`config.mk`:
```
export PLATFORM = ihp-sg13g2
export DESIGN_NAME = osc_clk_div_gen
export DESIGN_NICKNAME = d
export VERILOG_FILES = /design/src/rtl/osc_clk_pkg.sv /design/src/rtl/osc_clk_div_ch.sv /design/src/rtl/osc_clk_div_gen.sv
export SDC_FILE = /design/constraint.sdc
export NUM_CORES = 1
export LEC_CHECK = 0
export ABC_AREA = 1
export ABC_CLOCK_PERIOD_IN_PS = 2100
export BUFFER_PORTS_ARGS = -buffer_cell sg13g2_buf_2
export CAP_MARGIN = 10
export CORE_MARGIN = 20
export CORE_UTILIZATION = 45
export CTS_BUF_LIST = sg13g2_buf_8
export CTS_CLUSTER_SIZE = 5
export DETAILED_ROUTE_END_ITERATION = 8
export PLACE_DENSITY = 0.69
export REMOVE_ABC_BUFFERS = 1
export SYNTH_ARGS = -nofsm -noshare
export SYNTH_HDL_FRONTEND = slang
export SYNTH_SLANG_ARGS = --single-unit
```
`constraint.sdc`:
```
create_clock -name PCLK -period 2.1 [get_ports PCLK]
set_clock_uncertainty 0.15 [all_clocks]
set_input_delay 0.21 -clock PCLK [delete_from_list [all_inputs] [get_ports PCLK]]
set_output_delay 0.21 -clock PCLK [all_outputs]
set_load 0.005 [all_outputs]
```
`src/rtl/osc_clk_pkg.sv`:
```
// Shared types and constants for the oscillator clock-divider block.
// Holds the channel state encoding and startup-counter sizing helper.
package osc_clk_pkg;

    typedef enum logic {
        CH_IDLE = 1'b0,
        CH_RUN  = 1'b1
    } ch_state_e;

    localparam int DEF_STARTUP_CYCLES = 1024;

    function automatic int startup_cnt_w(input int cycles);
        return (cycles > 1) ? $clog2(cycles) : 1;
    endfunction

endpackage

```
`src/rtl/osc_clk_div_ch.sv`:
```
// One divider channel: shadowed divide value, counter, tick and clock.
// Shadow reloads only at terminal count so no runt periods occur.
module osc_clk_div_ch
    import osc_clk_pkg::*;
#(
    parameter int CNT_W = 16
) (
    input  logic             clk,
    input  logic             rst_n,
    input  logic [CNT_W-1:0] div_val,
    input  logic             en,
    input  logic             ready,
    input  logic             sync,
    output logic             tick_o,
    output logic             clk_o,
    output logic             busy_o
);

    ch_state_e        state_q, state_d;
    logic [CNT_W-1:0] cnt_q, cnt_d;
    logic [CNT_W-1:0] shd_q, shd_d;
    logic             tick_d, clk_d;

    // Next-state: disable beats sync, sync beats terminal count.
    always_comb begin
        state_d = state_q;
        cnt_d   = cnt_q;
        shd_d   = shd_q;
        tick_d  = 1'b0;
        clk_d   = clk_o;
        unique case (state_q)
            CH_IDLE: begin
                cnt_d = '0;
                clk_d = 1'b0;
                if (en && ready) begin
                    state_d = CH_RUN;
                    shd_d   = div_val;
                end
            end
            CH_RUN: begin
                if (!en) begin
                    state_d = CH_IDLE;
                    cnt_d   = '0;
                    clk_d   = 1'b0;
                end else if (sync) begin
                    cnt_d = '0;
                    clk_d = 1'b0;
                    shd_d = div_val;
                end else if (cnt_q == shd_q) begin
                    cnt_d  = '0;
                    tick_d = 1'b1;
                    clk_d  = ~clk_o;
                    shd_d  = div_val;
                end else begin
                    cnt_d = cnt_q + 1'b1;
                end
            end
            default: state_d = CH_IDLE;
        endcase
    end

    // Channel state, counter, shadow and registered outputs.
    always_ff @(posedge clk or negedge rst_n) begin
        if (!rst_n) begin
            state_q <= CH_IDLE;
            cnt_q   <= '0;
            shd_q   <= '0;
            tick_o  <= 1'b0;
            clk_o   <= 1'b0;
        end else begin
            state_q <= state_d;
            cnt_q   <= cnt_d;
            shd_q   <= shd_d;
            tick_o  <= tick_d;
            clk_o   <= clk_d;
        end
    end

    assign busy_o = (state_q == CH_RUN);

endmodule

```
`src/rtl/osc_clk_div_gen.sv`:
```
// Oscillator settle gate plus NUM_CH tick/divided-clock channels.
// Optional OSC_CLK_DIV_PHASE_ALIGN_EN adds sync_i to phase-align channels.
module osc_clk_div_gen
    import osc_clk_pkg::*;
#(
    parameter int NUM_CH         = 2,
    parameter int CNT_W          = 16,
    parameter int STARTUP_CYCLES = DEF_STARTUP_CYCLES
) (
    input  logic                    PCLK,
    input  logic                    PRESETN,
    input  logic [NUM_CH*CNT_W-1:0] div_val,
    input  logic [NUM_CH-1:0]       ch_en,
`ifdef OSC_CLK_DIV_PHASE_ALIGN_EN
    input  logic                    sync_i,
`endif
    output logic                    osc_ready,
    output logic [NUM_CH-1:0]       tick_o,
    output logic [NUM_CH-1:0]       clk_o,
    output logic [NUM_CH-1:0]       busy_o
);

    localparam int SW = startup_cnt_w(STARTUP_CYCLES);
    localparam logic [SW-1:0] S_LAST = SW'(STARTUP_CYCLES - 1);

    logic [SW-1:0] su_cnt;
    logic          sync;

`ifdef OSC_CLK_DIV_PHASE_ALIGN_EN
    assign sync = sync_i;
`else
    assign sync = 1'b0;
`endif

    // Settle counter saturates at the last count; ready follows a cycle later.
    always_ff @(posedge PCLK or negedge PRESETN) begin
        if (!PRESETN) begin
            su_cnt    <= '0;
            osc_ready <= 1'b0;
        end else begin
            if (su_cnt != S_LAST) su_cnt <= su_cnt + 1'b1;
            osc_ready <= (su_cnt == S_LAST);
        end
    end

    for (genvar i = 0; i < NUM_CH; i++) begin : g_ch
        osc_clk_div_ch #(
            .CNT_W (CNT_W)
        ) u_ch (
            .clk     (PCLK),
            .rst_n   (PRESETN),
            .div_val (div_val[i*CNT_W +: CNT_W]),
            .en      (ch_en[i]),
            .ready   (osc_ready),
            .sync    (sync),
            .tick_o  (tick_o[i]),
            .clk_o   (clk_o[i]),
            .busy_o  (busy_o[i])
        );
    end

endmodule

```
`ihp-sg13g2_excerpts/config.mk`:
```
# Excerpt of ihp-sg13g2/config.mk
# A value set with ?= is a default, which the design's own settings replace.
export DONT_USE_CELLS += \
sg13g2_lgcp_1 \
sg13g2_sighold \
sg13g2_slgcp_1 \
sg13g2_dfrbp_2
export IO_PLACER_V ?= Metal2
export IO_PLACER_H ?= Metal3
export CORE_MARGIN ?= 17.5
export PLACE_DENSITY ?= 0.65
export MIN_ROUTING_LAYER    ?= Metal2
export MAX_ROUTING_LAYER    ?= Metal5
```
`ihp-sg13g2_excerpts/tech.lef`:
```
# Excerpt of ihp-sg13g2/lef/sg13g2_tech.lef
LAYER Metal1
  TYPE ROUTING ;
  DIRECTION HORIZONTAL ;
  PITCH 0.42 ;
  WIDTH 0.16 ;
END Metal1
LAYER Metal2
  TYPE ROUTING ;
  DIRECTION VERTICAL ;
  PITCH 0.48 ;
  WIDTH 0.20 ;
END Metal2
LAYER Metal3
  TYPE ROUTING ;
  DIRECTION HORIZONTAL ;
  PITCH 0.42 ;
  WIDTH 0.20 ;
END Metal3
LAYER Metal4
  TYPE ROUTING ;
  DIRECTION VERTICAL ;
  PITCH 0.48 ;
  WIDTH 0.20 ;
END Metal4
LAYER Metal5
  TYPE ROUTING ;
  DIRECTION HORIZONTAL ;
  PITCH 0.42 ;
  WIDTH 0.20 ;
END Metal5
# Excerpt of ihp-sg13g2/lef/sg13g2_stdcell.lef
SITE CoreSite
  CLASS CORE ;
  SIZE 0.48 BY 3.78 ;
END CoreSite
```
`ihp-sg13g2_excerpts/setRC.tcl`:
```
# Excerpt of ihp-sg13g2/setRC.tcl
# kohm/um and pF/um, for estimates until the routed wires are extracted.
set_layer_rc -layer Metal2 -resistance 2.53519E-03 -capacitance 1.69121E-04
set_layer_rc -layer Metal3 -resistance 1.54329E-03 -capacitance 1.82832E-04
set_layer_rc -layer Metal4 -resistance 6.31424E-04 -capacitance 1.66454E-04
set_layer_rc -layer Metal5 -resistance 6.84051E-04 -capacitance 8.57431E-05
set_wire_rc -signal -resistance 2.07259E-03 -capacitance 1.73072E-04
set_wire_rc -clock -resistance 2.48603E-03 -capacitance 1.44812E-04
```
`ihp-sg13g2_excerpts/cells.lib`:
```
/* An excerpt, not the whole library; the values are those that the flow read. Cells: for some kinds
   of gate, the type with the most instances after synthesis (run 1). Some cells of the worst setup
   path after synthesis (run 1) are included. Some of that path's arcs have their delay table, with
   only the index points near the path's slews and loads. The other tables are samples, cut to their
   first index points. Everything else is left out. */
/* ihp-sg13g2/lib/sg13g2_stdcell_typ_1p20V_25C.lib */
library (sg13g2_stdcell_typ_1p20V_25C) {
  delay_model : table_lookup;
  capacitive_load_unit (1,pf);
  leakage_power_unit : "1pW";
  time_unit : "1ns";
  voltage_unit : "1V";
  input_threshold_pct_fall : 50;
  input_threshold_pct_rise : 50;
  nom_temperature : 25;
  nom_voltage : 1.2;
  output_threshold_pct_fall : 50;
  output_threshold_pct_rise : 50;
  slew_lower_threshold_pct_fall : 20;
  slew_lower_threshold_pct_rise : 20;
  slew_upper_threshold_pct_fall : 80;
  slew_upper_threshold_pct_rise : 80;
  operating_conditions (sg13g2_stdcell_typ_1p20V_25C) {
    process : 1;
    temperature : 25;
    voltage : 1.2;
  }
  lu_table_template (TIMING_DELAY_7x7ds1) {
    variable_1 : input_net_transition;
    variable_2 : total_output_net_capacitance;
  }
  power_lut_template (passive_POWER_7x1ds1) {
    variable_1 : input_transition_time;
  }
  cell (sg13g2_dfrbpq_1) {
    area : 48.9888;
    cell_leakage_power : 510.516;
    pin (Q) {
      direction : "output";
      function : "IQ";
      max_capacitance : 0.3;
      timing () {
        related_pin : "CLK";
        timing_sense : non_unate;
        timing_type : rising_edge;
        cell_rise (TIMING_DELAY_7x7ds1) {
          index_1 ("0.0186, 0.0966");
          index_2 ("0.001, 0.0234");
          values ( \
            "0.156312, 0.221556", \
            "0.193883, 0.259702" \
          );
        }
      }
    }
    pin (CLK) {
      direction : "input";
      capacitance : 0.00276968;
      internal_power () {
        rise_power (passive_POWER_7x1ds1) {
          index_1 ("0.0186, 0.0966");
          values ( \
            "0.0110468, 0.0106605" \
          );
        }
      }
    }
    pin (D) {
      direction : "input";
      capacitance : 0.00141962;
    }
    pin (RESET_B) {
      direction : "input";
      capacitance : 0.00508666;
    }
    ff (IQ,IQN) {
      clear : "RESET_B'";
      clocked_on : "CLK";
      next_state : "D";
    }
  }
  cell (sg13g2_inv_1) {
    area : 5.4432;
    cell_leakage_power : 63.0032;
    pin (Y) {
      direction : "output";
      function : "!(A)";
      max_capacitance : 0.3;
    }
    pin (A) {
      direction : "input";
      capacitance : 0.00286745;
    }
  }
  cell (sg13g2_nand2_1) {
    area : 7.2576;
    cell_leakage_power : 81.2456;
    pin (Y) {
      direction : "output";
      function : "!(A*B)";
      max_capacitance : 0.3;
    }
    pin (A) {
      direction : "input";
      capacitance : 0.00288593;
    }
    pin (B) {
      direction : "input";
      capacitance : 0.00297812;
    }
  }
  cell (sg13g2_nand2_2) {
    area : 10.8864;
    pin (Y) {
      direction : "output";
      function : "!(A*B)";
      max_capacitance : 0.6;
      timing () {
        related_pin : "A";
        timing_sense : negative_unate;
        timing_type : combinational;
        cell_rise (TIMING_DELAY_7x7ds1) {
          index_1 ("0.0186, 0.0966, 0.174");
          index_2 ("0.001, 0.0468");
          values ( \
            "0.0204448, 0.0866931", \
            "0.0389719, 0.129352", \
            "0.0479238, 0.162963" \
          );
        }
        cell_fall (TIMING_DELAY_7x7ds1) {
          index_1 ("0.0186, 0.0966, 0.174, 0.3294");
          index_2 ("0.001, 0.0468");
          values ( \
            "0.027759, 0.128487", \
            "0.0486642, 0.169885", \
            "0.0604594, 0.205843", \
            "0.0763355, 0.262417" \
          );
        }
      }
    }
    pin (A) {
      direction : "input";
      capacitance : 0.00559162;
    }
    pin (B) {
      direction : "input";
      capacitance : 0.00571313;
    }
  }
  cell (sg13g2_nor2_1) {
    area : 7.2576;
    cell_leakage_power : 82.9235;
    pin (Y) {
      direction : "output";
      function : "!(A+B)";
      max_capacitance : 0.3;
    }
    pin (A) {
      direction : "input";
      capacitance : 0.00304068;
    }
    pin (B) {
      direction : "input";
      capacitance : 0.00291906;
    }
  }
  cell (sg13g2_nor2b_2) {
    area : 12.7008;
    pin (Y) {
      direction : "output";
      function : "!(A+!B_N)";
      max_capacitance : 0.6;
      timing () {
        related_pin : "B_N";
        timing_sense : positive_unate;
        timing_type : combinational;
        cell_rise (TIMING_DELAY_7x7ds1) {
          index_1 ("0.0186, 0.0966");
          index_2 ("0.001, 0.0468");
          values ( \
            "0.0785573, 0.213982", \
            "0.116584, 0.252127" \
          );
        }
      }
    }
    pin (A) {
      direction : "input";
      capacitance : 0.00567165;
    }
    pin (B_N) {
      direction : "input";
      capacitance : 0.00268047;
    }
  }
  cell (sg13g2_nor3_2) {
    area : 16.3296;
    pin (Y) {
      direction : "output";
      function : "!(A+B+C)";
      max_capacitance : 0.6;
      timing () {
        related_pin : "C";
        timing_sense : negative_unate;
        timing_type : combinational;
        cell_rise (TIMING_DELAY_7x7ds1) {
          index_1 ("0.0186, 0.0966, 0.174, 0.3294");
          index_2 ("0.001, 0.0468");
          values ( \
            "0.0462979, 0.253526", \
            "0.0695274, 0.282839", \
            "0.0837911, 0.313448", \
            "0.103388, 0.372808" \
          );
        }
      }
    }
    pin (A) {
      direction : "input";
      capacitance : 0.00575969;
    }
    pin (B) {
      direction : "input";
      capacitance : 0.0057518;
    }
    pin (C) {
      direction : "input";
      capacitance : 0.00557185;
    }
  }
  cell (sg13g2_o21ai_1) {
    area : 9.072;
    cell_leakage_power : 126.64;
    pin (Y) {
      direction : "output";
      function : "!((A1+A2)*B1)";
      max_capacitance : 0.3;
    }
    pin (A1) {
      direction : "input";
      capacitance : 0.00337155;
    }
    pin (A2) {
      direction : "input";
      capacitance : 0.0033406;
    }
    pin (B1) {
      direction : "input";
      capacitance : 0.00320963;
    }
  }
}
```
# Word-level counts from Yosys, hierarchy flattened
# Index checks and enable logic that the tools add are counted.
# totals
elab_cells	67
regBits	81
output_inout_bits	7
# classes
reduce_logical	4
addsub	3
bitwise_logic	4
muxes	32
n_eq_ne	12
# op_table
cell	n
two-way mux 16 bit	10
case mux 16 bit (2 select lines)	4
adder 16 x 1 -> 16 bit, second input constant	2
== test 16 bit	2
two-way mux 1 bit	14
adder 10 x 1 -> 10 bit, second input constant	1
== test 10 bit, second input constant	1
!= test 10 bit, second input constant	1
!= test 2 bit, second input constant	4
case mux 1 bit (2 select lines)	4
!= test 3 bit, second input constant	2
AND reduction 3 bit	2
!= test 2 x 1 -> 1 bit, second input constant	2
NOT 1 bit	4
logical AND 1 bit	2

# Depth between registers and ports, before layout
# Gate-level depths: netlist (run 1).
# logic_depth
depth_word	4
mapped_depth	11

# Modules after synthesis
# Synthesis (run 1) repeated with hierarchy kept, for this count alone.
# unflattened
cells_unflattened	409
area_unflattened_um2	6816.5
# by_module_without_submodules
module	n_inst	seq_area_each_um2	area_each_um2	cells_each
osc_clk_div_ch	2	1714.6	2970.1	182
osc_clk_div_gen	1	538.9	876.4	45

# Worst setup path before layout (run 1)
# No wires, ideal clock.
# synth_timing
path_type	register -> register
startpoint	register g_ch[0].u_ch.cnt_q[0]
endpoint	register g_ch[0].u_ch.cnt_q[15]
path_buffers	0
arrival_time_ns	1.200
path_stages_with_launch	10
required_ns	1.831
path_slack_ns	0.631
path_cell_list	dfrbpq_1 -> nand2_2 -> nor3_2 -> nand4_1 -> nor3_2 -> nand4_1 -> nor3_2 -> nand2_2 -> nand2_2 -> nor2b_2
# synth_via
elab_chain_cells	4
# synth_rtl
element	line_no	text
start: declaration	osc_clk_div_ch.sv:20	logic [CNT_W-1:0] cnt_q, cnt_d;
start signal: assignment	osc_clk_div_ch.sv:72	cnt_q <= cnt_d;
adder 16 x 1 -> 16 bit or == test 16 bit (tied branches)	osc_clk_div_ch.sv:55, osc_clk_div_ch.sv:49	
two-way mux 16 bit *	osc_clk_div_ch.sv:49	end else if (cnt_q == shd_q) begin
two-way mux 16 bit *	osc_clk_div_ch.sv:41	if (!en) begin
case mux 16 bit (2 select lines) *	osc_clk_div_ch.sv:31	unique case (state_q)
named net g_ch[0].u_ch.cnt_d[15]	osc_clk_div_ch.sv:20	
# The timed path passes the listed nets; every way through them passes the cells marked *.
# A chain may end at the register's enable or synchronous reset.

# Worst setup path in the final report (run 1)
# layout_timing
startpoint	register g_ch[1].u_ch.cnt_q[11]
endpoint	register g_ch[1].u_ch.shd_q[15]
# layout_via
elab_chain_cells	3
# layout_rtl
element	line_no	text
start: declaration	osc_clk_div_ch.sv:20	
start signal: assignment	osc_clk_div_ch.sv:72	
== test 16 bit	osc_clk_div_ch.sv:49	
!= test 2 bit (no source line)	--	
AND reduction 3 bit (no source line)	--	
end signal: assignment	osc_clk_div_ch.sv:67	shd_q <= '0;
end signal: assignment	osc_clk_div_ch.sv:73	shd_q <= shd_d;
end: declaration	osc_clk_div_ch.sv:21	logic [CNT_W-1:0] shd_q, shd_d;
# No other way between the ends.

# The excerpt's cells in the synthesized netlist (run 1)
# synth_cell_usage
cell	n	total_area_um2
dfrbpq_1	81	3968.1
inv_1	60	326.6
nor2_1	44	319.3
nand2_1	43	312.1
o21ai_1	29	263.1
nor3_2	6	98.0
nand2_2	6	65.3
nor2b_2	2	25.4
types not in the excerpt (18)	120	1362.3
all cells	391	6740.2

# Worst setup path after synthesis (run 1), arc by arc
# No wires, ideal clock.
# synth_path_start
path_type	register -> register
launch_clk_at_ns	0.0000
# synth_arcs
cell	pins	edge_in_out	input_slew_ns	fanout	load_cap_pF	arc_delay_ns
dfrbpq_1	CLK -> Q	rise -> rise	0.0000	5	0.0172	0.1943
nand2_2	A -> Y	rise -> fall	0.0792	3	0.0111	0.0696
nor3_2	C -> Y	fall -> rise	0.0549	4	0.0118	0.1066
nand4_1	A -> Y	rise -> fall	0.1136	3	0.0111	0.1724
nor3_2	C -> Y	fall -> rise	0.1648	4	0.0118	0.1358
nand4_1	A -> Y	rise -> fall	0.1285	3	0.0111	0.1773
nor3_2	C -> Y	fall -> rise	0.1669	4	0.0151	0.1529
nand2_2	A -> Y	rise -> fall	0.1477	2	0.0077	0.0766
nand2_2	A -> Y	fall -> rise	0.0569	1	0.0027	0.0325
nor2b_2	B_N -> Y	rise -> rise	0.0236	1	0.0014	0.0822
# synth_capture
arrival_time_ns	1.2002
required_ns	1.8312
path_slack_ns	0.6309

==> impl_metrics.csv, run 1 <==
group,metric,value,unit
logic_synthesis,syn_area,6740,sq um
route,routed-via-count,2748,
clock_tree,cts_made_buffers,17,
power_and_ir_drop,ir_drop,9.57,mV
clock_tree,cts_sinks,81,
logic_synthesis,ys_seq_area_share,58.9,%
global_route,grt_overflow_total,0,
job,drv_cap,0,
global_route,grt_usage,5.81,%
placement,place_congestion,0.498,
sta,drv_fanout,1,
global_route,grt_max_degree,17,
cells_and_area,layout-drive-gt1-share,15.8,%
cells_and_area,diodes,0,
die,taps,0,
worst_setup_path,cp.arrival,1750,ps
route,drtIter0Drc,123,
sta,fin_crit_sh,86.1,%
clock_tree,clockBufferDepth,2,
clock_tree,cts.reportedPaths.clkPinSlew,30,ps
worst_setup_path,cp.required,2040,ps
worst_setup_path,slowest_stage,"buf_2",
sta,tns,0,ps
logic_synthesis,syn_inst,391,
logic_synthesis,synth_warnings,1,
worst_hold_path,hp-class,"in2reg",
route,viasPerCell,5.64,
sta,max_freq,553,MHz
die,pin_count,43,
global_route,grt_pass1_wl,17.6,mm
outcome,violations,"fanout limit",
global_route,antenna_found_initial,0,
outcome,outcome,"finished, violations left",
logic_synthesis,ys_types,26,
clock_tree,htreeDepth,4,
die,initial_core_util,47.2,%
clock_tree,tritoncts,"built",
die,row_count,31,
power_and_ir_drop,power_density,394,nW/um^2
placement,hpwl,8.27,mm
route,dr.pass1.iters,4,
worst_setup_path,endpoint_kind,"register",
worst_setup_path,slowest_delay,230,ps
route,wl_metal2,5.49,mm
clock_tree,cts_setup_buffers,0,
sta,period_minus_slack,1810,ps
worst_setup_path,worstSetupPathType,"reg2reg",
worst_setup_path,start_kind,"register",
route,wl_per_cell,21.8,microns
sta,slew_violations,0,
route,remaining_drc_errors,0,
clock_tree,clock_latency,220,ps
logic_synthesis,syn_area_per_cell,17.2,sq um
die,fp.dieH,162,microns
sta,rsz0062_at_grt,"no",
worst_setup_path,cp_cell_sequence,"xor2_1 > nor4_1 > nand4_1 > nor3_1 > nand2_1 > o21ai_1 > buf_2 > buf_1 > nand2_1 > o21ai_1",
worst_setup_path,cp_max_fo,8,
sta,worst_slack,292,ps
cells_and_area,final_core_util,55.1,%
route,antenna_left,0,
die,fp.dieW,162,microns
route,dr_wl_metal4,103,microns
route,wl_metal3,5.04,mm
cells_and_area,final_nets,510,
sta,worst_slew_pin_slew,411,ps
sta,hold_viol,0,
power_and_ir_drop,leakage,446,nW
die,core_area,14300,sq um
logic_synthesis,ys_seq_elements,81,
die,die_area,26400,sq um
placement,portBuffers,42,
cells_and_area,area_delta_synth_final,16.7,%
sta,relSlewSlack,83.6,%
route,wl,10.6,mm
clock_tree,cts-root-buf,"buf_8",
global_route,grt_pass1_vias,2948,
placement,dp_slack,313,ps
sta,setup_viol,0,
-- layout make-up --
cell class / instances / area [sq um]
Multi-Input combinational cell: 234 / 2320
Inverter: 61 / 334
Fill cell: 768 / 6420
Sequential cell: 81 / 3970
Timing Repair Buffer: 79 / 760
Clock buffer: 17 / 401
Clock inverter: 15 / 81.6
-- cells by family after synthesis --
kind of cell / after synthesis / synth area share (%)
AOI/OAI and AO/OA: 41 / 5.86
xor gates and xnor gates: 27 / 5.81
buffers and inverters: 76 / 6.68
DFF: 81 / 58.9
muxes: 11 / 2.96
and+or+nand+nor: 155 / 19.8
-- flip-flops by register name, summed over array words and instances (netlist names) --
name / flops
g_ch.u_ch.busy_o: 2
su_cnt: 10
g_ch.u_ch.clk_o: 2
g_ch.u_ch.shd_q: 32
g_ch.u_ch.tick_o: 2
osc_ready: 1
g_ch.u_ch.cnt_q: 32
-- through the flow --
stage	std cells	instance area, sq um	total power [mW]	hold WS (ps)
6_report	487	7870	3.10	10.1
3_3_place_gp	444	7200	2.09	126
3_5_place_dp	444	7200	2.09	125
5_1_grt	487	7870	3.18	2.90
4_1_cts	487	7870	3.12	0.110
2_1_floorplan	376	6620	2.04	110
-- power by group --
| group | internal (mW) | total (mW) | switching (mW) |
|---|---|---|---|
| Clock | 0.610 | 1.02 | 0.409 |
| Combinational | 0.0308 | 0.0592 | 0.0284 |
| Sequential | 2.02 | 2.02 | 0 |
-- worst max-delay path, delay by kind of cell, from the launching register on --
kind / cells / cell delay (ps)
AO/OA/AOI/OAI: 2 / 250
XOR/XNOR: 1 / 110
buffers and inverters: 2 / 350
flip-flops: 1 / 190
AND/OR/NAND/NOR: 5 / 630
-- routing by layer --
metal | global-route usage [%] | share of wire [%]
Metal5 | 0 | 0.028
Metal4 | 0 | 0.97
Metal3 | 9.79 | 47
Metal2 | 13.9 | 52
-- cell usage after synthesis --
cell | instances | area share [%]
dfrbpq_1 | 81 | 59
inv_1 | 60 | 4.8
nor2_1 | 44 | 4.7
nand2_1 | 43 | 4.6
o21ai_1 | 29 | 3.9
nor3_1 | 28 | 3.8
xor2_1 | 15 | 3.2
xnor2_1 | 12 | 2.6
buf_1 | 11 | 1.2
mux2_1 | 11 | 3.0
a22oi_1 | 9 | 1.4
nand4_1 | 9 | 1.5
nand2_2 | 6 | 0.97
nand3_1 | 6 | 0.81
nor3_2 | 6 | 1.5
buf_2 | 4 | 0.54
nor2b_1 | 4 | 0.54
nor4_1 | 3 | 0.48
a21o_1 | 2 | 0.38
nor2b_2 | 2 | 0.38
a21oi_1 | 1 | 0.13
and2_1 | 1 | 0.13
inv_2 | 1 | 0.11
nand2b_1 | 1 | 0.13
nand3b_1 | 1 | 0.19
or2_1 | 1 | 0.13
-- repair_timing --
item,CTS,global route
endpoints found under the setup margin,0,0
hold buffers,11,0
gates resized for setup,0,0
endpoints found under the hold margin,11,0
-- placed cells by master, fill, tap and decap left out, drive strengths merged --
master / n
buf: 85
dfrbpq: 81
inv: 76
nand2: 49
nor2: 44
nor3: 34
o21ai: 29
xor2: 15
xnor2: 12
mux2: 11
dlygate4sd3: 11
nand4: 9
a22oi: 9
nand3: 6
nor2b: 6
nor4: 3
a21o: 2
nand2b: 1
and2: 1
nand3b: 1
a21oi: 1
or2: 1
-- worst paths after layout --
path / start / end / slack, ps / depth (start not counted)
max: g_ch[1].u_ch.cnt_q[11] / g_ch[1].u_ch.shd_q[15] / 290 / 10
min: div_val[18] / g_ch[1].u_ch.shd_q[2] / 10 / 3
max reg2reg: g_ch[1].u_ch.cnt_q[11] / g_ch[1].u_ch.shd_q[15] / 290 / 10
min reg2reg: su_cnt[4] / su_cnt[4] / 130 / 1
max in group asynchronous: PRESETN / g_ch[0].u_ch.shd_q[2] / 1160 / 3
min in group asynchronous: PRESETN / su_cnt[9] / 90 / 1
Power figures use the tool's default switching activity.
==> inputs of run 2 (changes only) <==
- MAX_ROUTING_LAYER: default -> Metal4
==> run 2 against run 1 <==
Effect of this change: the run still ends with fanout limit unresolved; global-route usage grew 2.3 points; total power is essentially flat; largest cell class unchanged; die area is the same; clock-buffer cell count is the same; combinational power is essentially flat; worst hold slack is essentially flat; wire length grew 0.15%; clock power is essentially flat; sequential power is essentially flat; largest power group unchanged; non-clock buffer count is the same; critical endpoint unchanged; maximum frequency shrank 0.14%.
==> impl_metrics.csv, run 2 (synthesis gave the netlist of run 1 again) <==
group,metric,value,unit
placement,place_congestion,0.613,
cells_and_area,area_delta_synth_final,16.7,%
power_and_ir_drop,power,3.10,mW
placement,placed_cells,444,
sta,setup_viol,0,
route,wl_per_cell,21.9,microns
die,core_area,14300,sq um
sta,drv_fanout,1,
global_route,grt_pass1_vias,2972,
die,row_count,31,
worst_setup_path,cp.required,2040,ps
route,drtIter0Drc,142,
worst_setup_path,cp.arrival,1750,ps
placement,dpl_cell_area,7200,sq um
sta,hold_viol,0,
worst_setup_path,endpoint_kind,"register",
cells_and_area,reg_top3,"g_ch.u_ch.cnt_q x32, g_ch.u_ch.shd_q x32, su_cnt x10",
global_route,grt_pass1_wl,17.6,mm
power_and_ir_drop,leakage,446,nW
die,taps,0,
worst_setup_path,slowest_stage,"buf_2",
sta,fin_crit_sh,86.2,%
global_route,grt_max_degree,17,
clock_tree,cts_setup_buffers,0,
worst_hold_path,hold_start,"div_val[18]",
route,dr.pass1.iters,4,
job,drv_cap,0,
cells_and_area,layout-drive-gt1-share,15.8,%
die,fp.dieW,162,microns
die,pin_count,43,
worst_setup_path,cp_max_fo,8,
cells_and_area,diodes,0,
sta,rsz0062_at_grt,"no",
worst_setup_path,r2r-start,"g_ch[1].u_ch.cnt_q[11]",
cells_and_area,final_common_cell,"dfrbpq_1",
route,wl_metal3,5.04,mm
clock_tree,clockBufferDepth,2,
worst_setup_path,worstSetupPathType,"reg2reg",
route,routed-via-count,2742,
sta,holdWs,10.3,ps
die,initial_core_util,47.2,%
worst_setup_path,path_delay_family,"simple AND/OR/NAND/NOR gates",
clock_tree,cts_made_buffers,17,
worst_setup_path,slowest_delay,230,ps
cells_and_area,final_cells,487,
clock_tree,htreeDepth,4,
sta,slew_violations,0,
clock_tree,cts-root-buf,"buf_8",
route,remaining_drc_errors,0,
route,viasPerCell,5.63,
power_and_ir_drop,ir_drop,9.56,mV
sta,relSlewSlack,83.6,%
clock_tree,tritoncts,"built",
worst_setup_path,critical_path_buf_inv_count,2,
route,antenna_left,0,
placement,dp_slack,313,ps
cells_and_area,final_cell_mix,"dfrbpq_1 (81), inv_1 (75), nor2_1 (44), buf_2 (44), nand2_1 (43)",
power_and_ir_drop,power_density,394,nW/um^2
placement,hpwl,8.27,mm
clock_tree,cts.reportedPaths.clkPinSlew,30,ps
cells_and_area,nFillCells,768,
cells_and_area,regArea,3970,sq um
global_route,grt_usage,8.08,%
route,wl,10.6,mm
global_route,antenna_found_initial,0,
worst_setup_path,start_kind,"register",
sta,period_minus_slack,1810,ps
sta,max_freq,552,MHz
worst_hold_path,hp-class,"in2reg",
sta,worst_slack,289,ps
outcome,violations,"fanout limit",
die,die_area,26400,sq um
cells_and_area,design_area,7870,sq um
route,wl_metal2,5.50,mm
worst_setup_path,crit_start,"g_ch[1].u_ch.cnt_q[11]",
sta,tns,0,ps
die,fp.dieH,162,microns
cells_and_area,final_core_util,55.1,%
outcome,outcome,"finished, violations left",
clock_tree,clock_latency,220,ps
route,dr_wl_metal4,108,microns
cells_and_area,multi_input_area,2320,sq um
worst_setup_path,cp_cell_sequence,"xor2_1 > nor4_1 > nand4_1 > nor3_1 > nand2_1 > o21ai_1 > buf_2 > buf_1 > nand2_1 > o21ai_1",
sta,worst_slew_pin_slew,412,ps
global_route,grt_overflow_total,0,
clock_tree,cts_sinks,81,
placement,portBuffers,42,
cells_and_area,final_nets,510,
[run 2: cell counts in the layout (fill, tap and decap cells not counted)]
No cell type changed its count.
[run 2: cell type report]
| cell class | instances | area share (%) |
|---|---|---|
| Clock buffer | 17 | 5.10 |
| Clock inverter | 15 | 1.04 |
| Inverter | 61 | 4.24 |
| Multi-Input combinational cell | 234 | 29.5 |
| Sequential cell | 81 | 50.4 |
| Timing Repair Buffer | 79 | 9.66 |
[run 2: worst min-delay path: cells and delay by family]
family          cells  cell delay [ps]
compound gates      1               40
buf+inv             1               60
simple gates        1               40
[run 2: final timing paths]
check / end / slack [ps] / cells past startpoint
setup / recovery: g_ch[1].u_ch.shd_q[15] / 290 / 10
hold / removal: g_ch[1].u_ch.shd_q[2] / 10 / 3
setup reg to reg: g_ch[1].u_ch.shd_q[15] / 290 / 10
hold reg to reg: su_cnt[4] / 130 / 1
max in group asynchronous: g_ch[0].u_ch.shd_q[2] / 1160 / 3
min in group asynchronous: su_cnt[9] / 90 / 1
[run 2: repair_timing]
| item | CTS | global route |
|---|---|---|
| hold endpoints to repair | 11 | 0 |
| gates resized for setup | 0 | 0 |
| hold buffers | 11 | 0 |
[run 2: report_power, final]
group	internal, mW	total (mW)	switching [mW]
registers	2.02	2.02	0
clock network	0.610	1.02	0.410
logic	0.0308	0.0591	0.0283
total	2.66	3.10	0.438
[run 2: per-layer routing]
metal / share of wire, % / up-vias / global-route usage, %
Metal5: 0 / - / -
Metal4: 1.0 / 0 / 0
Metal3: 47 / 23 / 9.79
Metal2: 52 / 1215 / 13.9
Metal1: - / 1504 / -
==> inputs of run 3 (changes only) <==
- BUFFER_PORTS_ARGS: -buffer_cell sg13g2_buf_2 -> -buffer_cell sg13g2_buf_1
- TNS_END_PERCENT: default -> 1
==> run 3 against run 2 <==
Effect of this change: the flow still finishes with violations (fanout limit); design area is 0.46% higher; sequential power hardly changed; register-to-register slack hardly changed; critical path type unchanged; critical endpoint is now g_ch[1].u_ch.shd_q[6].
==> impl_metrics.csv, run 3 (synthesis gave the netlist of run 1 again) <==
group,metric,value,unit
outcome,outcome,"finished, violations left",
outcome,violations,"fanout limit",
route,wl,10.9,mm
clock_tree,clock_latency,230,ps
power_and_ir_drop,power_density,393,nW/um^2
clock_tree,cts_sinks,81,
worst_setup_path,start_kind,"register",
sta,drv_fanout,1,
global_route,grt_usage,8.21,%
die,die_area,26400,sq um
die,core_area,14300,sq um
global_route,grt_pass1_wl,17.7,mm
worst_setup_path,critical_path_buf_inv_count,2,
job,drv_cap,0,
cells_and_area,final_cell_mix,"dfrbpq_1 (81), inv_1 (75), buf_1 (62)",
clock_tree,cts_made_buffers,17,
cells_and_area,layout-drive-gt1-share,7.30,%
clock_tree,tritoncts,"built",
route,viasPerCell,5.65,
sta,period_minus_slack,1820,ps
clock_tree,cts_setup_buffers,0,
cells_and_area,diodes,0,
cells_and_area,final_cells,493,
worst_setup_path,slowest_stage,"dfrbpq_1",
die,fp.dieH,162,microns
cells_and_area,design_area,7900,sq um
route,wl_per_cell,22.0,microns
sta,fin_crit_sh,86.6,%
cells_and_area,area_delta_synth_final,17.3,%
global_route,grt_overflow_total,0,
clock_tree,htreeDepth,4,
worst_setup_path,cp_cell_sequence,"xor2_1 > nor4_1 > nand4_1 > nor3_1 > nand2_1 > o21ai_1 > buf_1 > buf_1 > nand2_1 > o21ai_1",
worst_hold_path,hp-class,"in2reg",
cells_and_area,final_nets,516,
cells_and_area,nFillCells,761,
worst_setup_path,cp_max_fo,8,
worst_setup_path,slowest_delay,200,ps
route,dr.pass1.iters,4,
placement,placed_cells,442,
sta,max_freq,550,MHz
clock_tree,cts-root-buf,"buf_8",
sta,rsz0062_at_grt,"no",
worst_setup_path,path_delay_family,"simple AND/OR/NAND/NOR gates",
sta,slew_violations,0,
power_and_ir_drop,leakage,445,nW
placement,place_congestion,0.616,
power_and_ir_drop,ir_drop,16.4,mV
route,routed-via-count,2785,
placement,portBuffers,42,
sta,hold_viol,0,
route,remaining_drc_errors,0,
die,initial_core_util,47.2,%
route,drtIter0Drc,97,
placement,dpl_cell_area,7110,sq um
worst_setup_path,worstSetupPathType,"reg2reg",
cells_and_area,final_common_cell,"dfrbpq_1",
sta,worst_slew_pin_slew,392,ps
die,fp.dieW,162,microns
die,row_count,31,
route,antenna_left,0,
die,taps,0,
global_route,antenna_found_initial,0,
sta,setup_viol,0,
sta,relSlewSlack,84.4,%
global_route,grt_max_degree,17,
clock_tree,cts.reportedPaths.clkPinSlew,30,ps
cells_and_area,reg_top3,"g_ch.u_ch.cnt_q x32, g_ch.u_ch.shd_q x32, su_cnt x10",
worst_setup_path,cp.arrival,1760,ps
die,pin_count,43,
placement,hpwl,8.37,mm
worst_setup_path,endpoint_kind,"register",
clock_tree,clockBufferDepth,2,
worst_setup_path,cp.required,2050,ps
sta,tns,0,ps
global_route,grt_pass1_vias,2955,
power_and_ir_drop,power,3.11,mW
[run 3: path summary, 6_finish.rpt]
| check | startpoint | end | slack [ps] | cells past startpoint |
|---|---|---|---|---|
| max in group asynchronous | PRESETN | g_ch[0].u_ch.cnt_q[0] | 1110 | 3 |
| setup reg to reg | g_ch[1].u_ch.cnt_q[6] | g_ch[1].u_ch.shd_q[6] | 280 | 10 |
| setup / recovery | g_ch[1].u_ch.cnt_q[6] | g_ch[1].u_ch.shd_q[6] | 280 | 10 |
| min in group asynchronous | PRESETN | g_ch[1].u_ch.shd_q[14] | 170 | 1 |
| hold reg to reg | su_cnt[4] | su_cnt[4] | 140 | 1 |
| hold / removal | div_val[20] | g_ch[1].u_ch.shd_q[4] | 20 | 3 |
[run 3: cell type report]
cell class / count / area (sq um) / share of cell area [%]
Inverter: 61 / 334 / 4.22
Timing Repair Buffer: 85 / 797 / 10.1
Sequential cell: 81 / 3970 / 50.2
Clock inverter: 15 / 81.6 / 1.03
Multi-Input combinational cell: 234 / 2320 / 29.4
Clock buffer: 17 / 401 / 5.07
[run 3: worst register-to-register path, stage by stage (launching register included)]
cell	delay [ps]
dfrbpq_1	200
xor2_1	110
nor4_1	180
nand4_1	120
nor3_1	140
nand2_1	120
o21ai_1	130
buf_1	200
buf_1	190
nand2_1	90
o21ai_1	50
[run 3: metrics by stage]
| step | setup slack (ps) | hold WS [ps] | utilization [%] |
|---|---|---|---|
| after floorplan | 432 | 110 | - |
| after global placement | 366 | 124 | 49.8 |
| after detailed placement | 312 | 129 | 49.8 |
| after CTS | 298 | 6.72 | 55.3 |
| after global routing | 58.9 | 4.76 | 55.3 |
| final | 281 | 15.3 | 55.3 |
[run 3: repair_timing]
item | 4_1_cts | 5_1_grt
setup endpoints to repair | 0 | 0
hold endpoints to repair | 19 | 0
hold buffers | 19 | 0
gates resized for setup | 0 | 0
[run 3: routing by layer]
metal	global-route usage, %	share of wire [%]	routed length (microns)	up-vias
Metal1	-	-	-	1515
Metal2	13.9	52	5610	1253
Metal3	10.2	48	5190	17
Metal4	0	0.64	70	0
Metal5	-	0	0	-
[run 3: power by group]
part,total [mW],switching (mW),internal (mW)
sequential,2.02,0,2.02
combinational,0.0612,0.0290,0.0321
clock,1.02,0.414,0.610
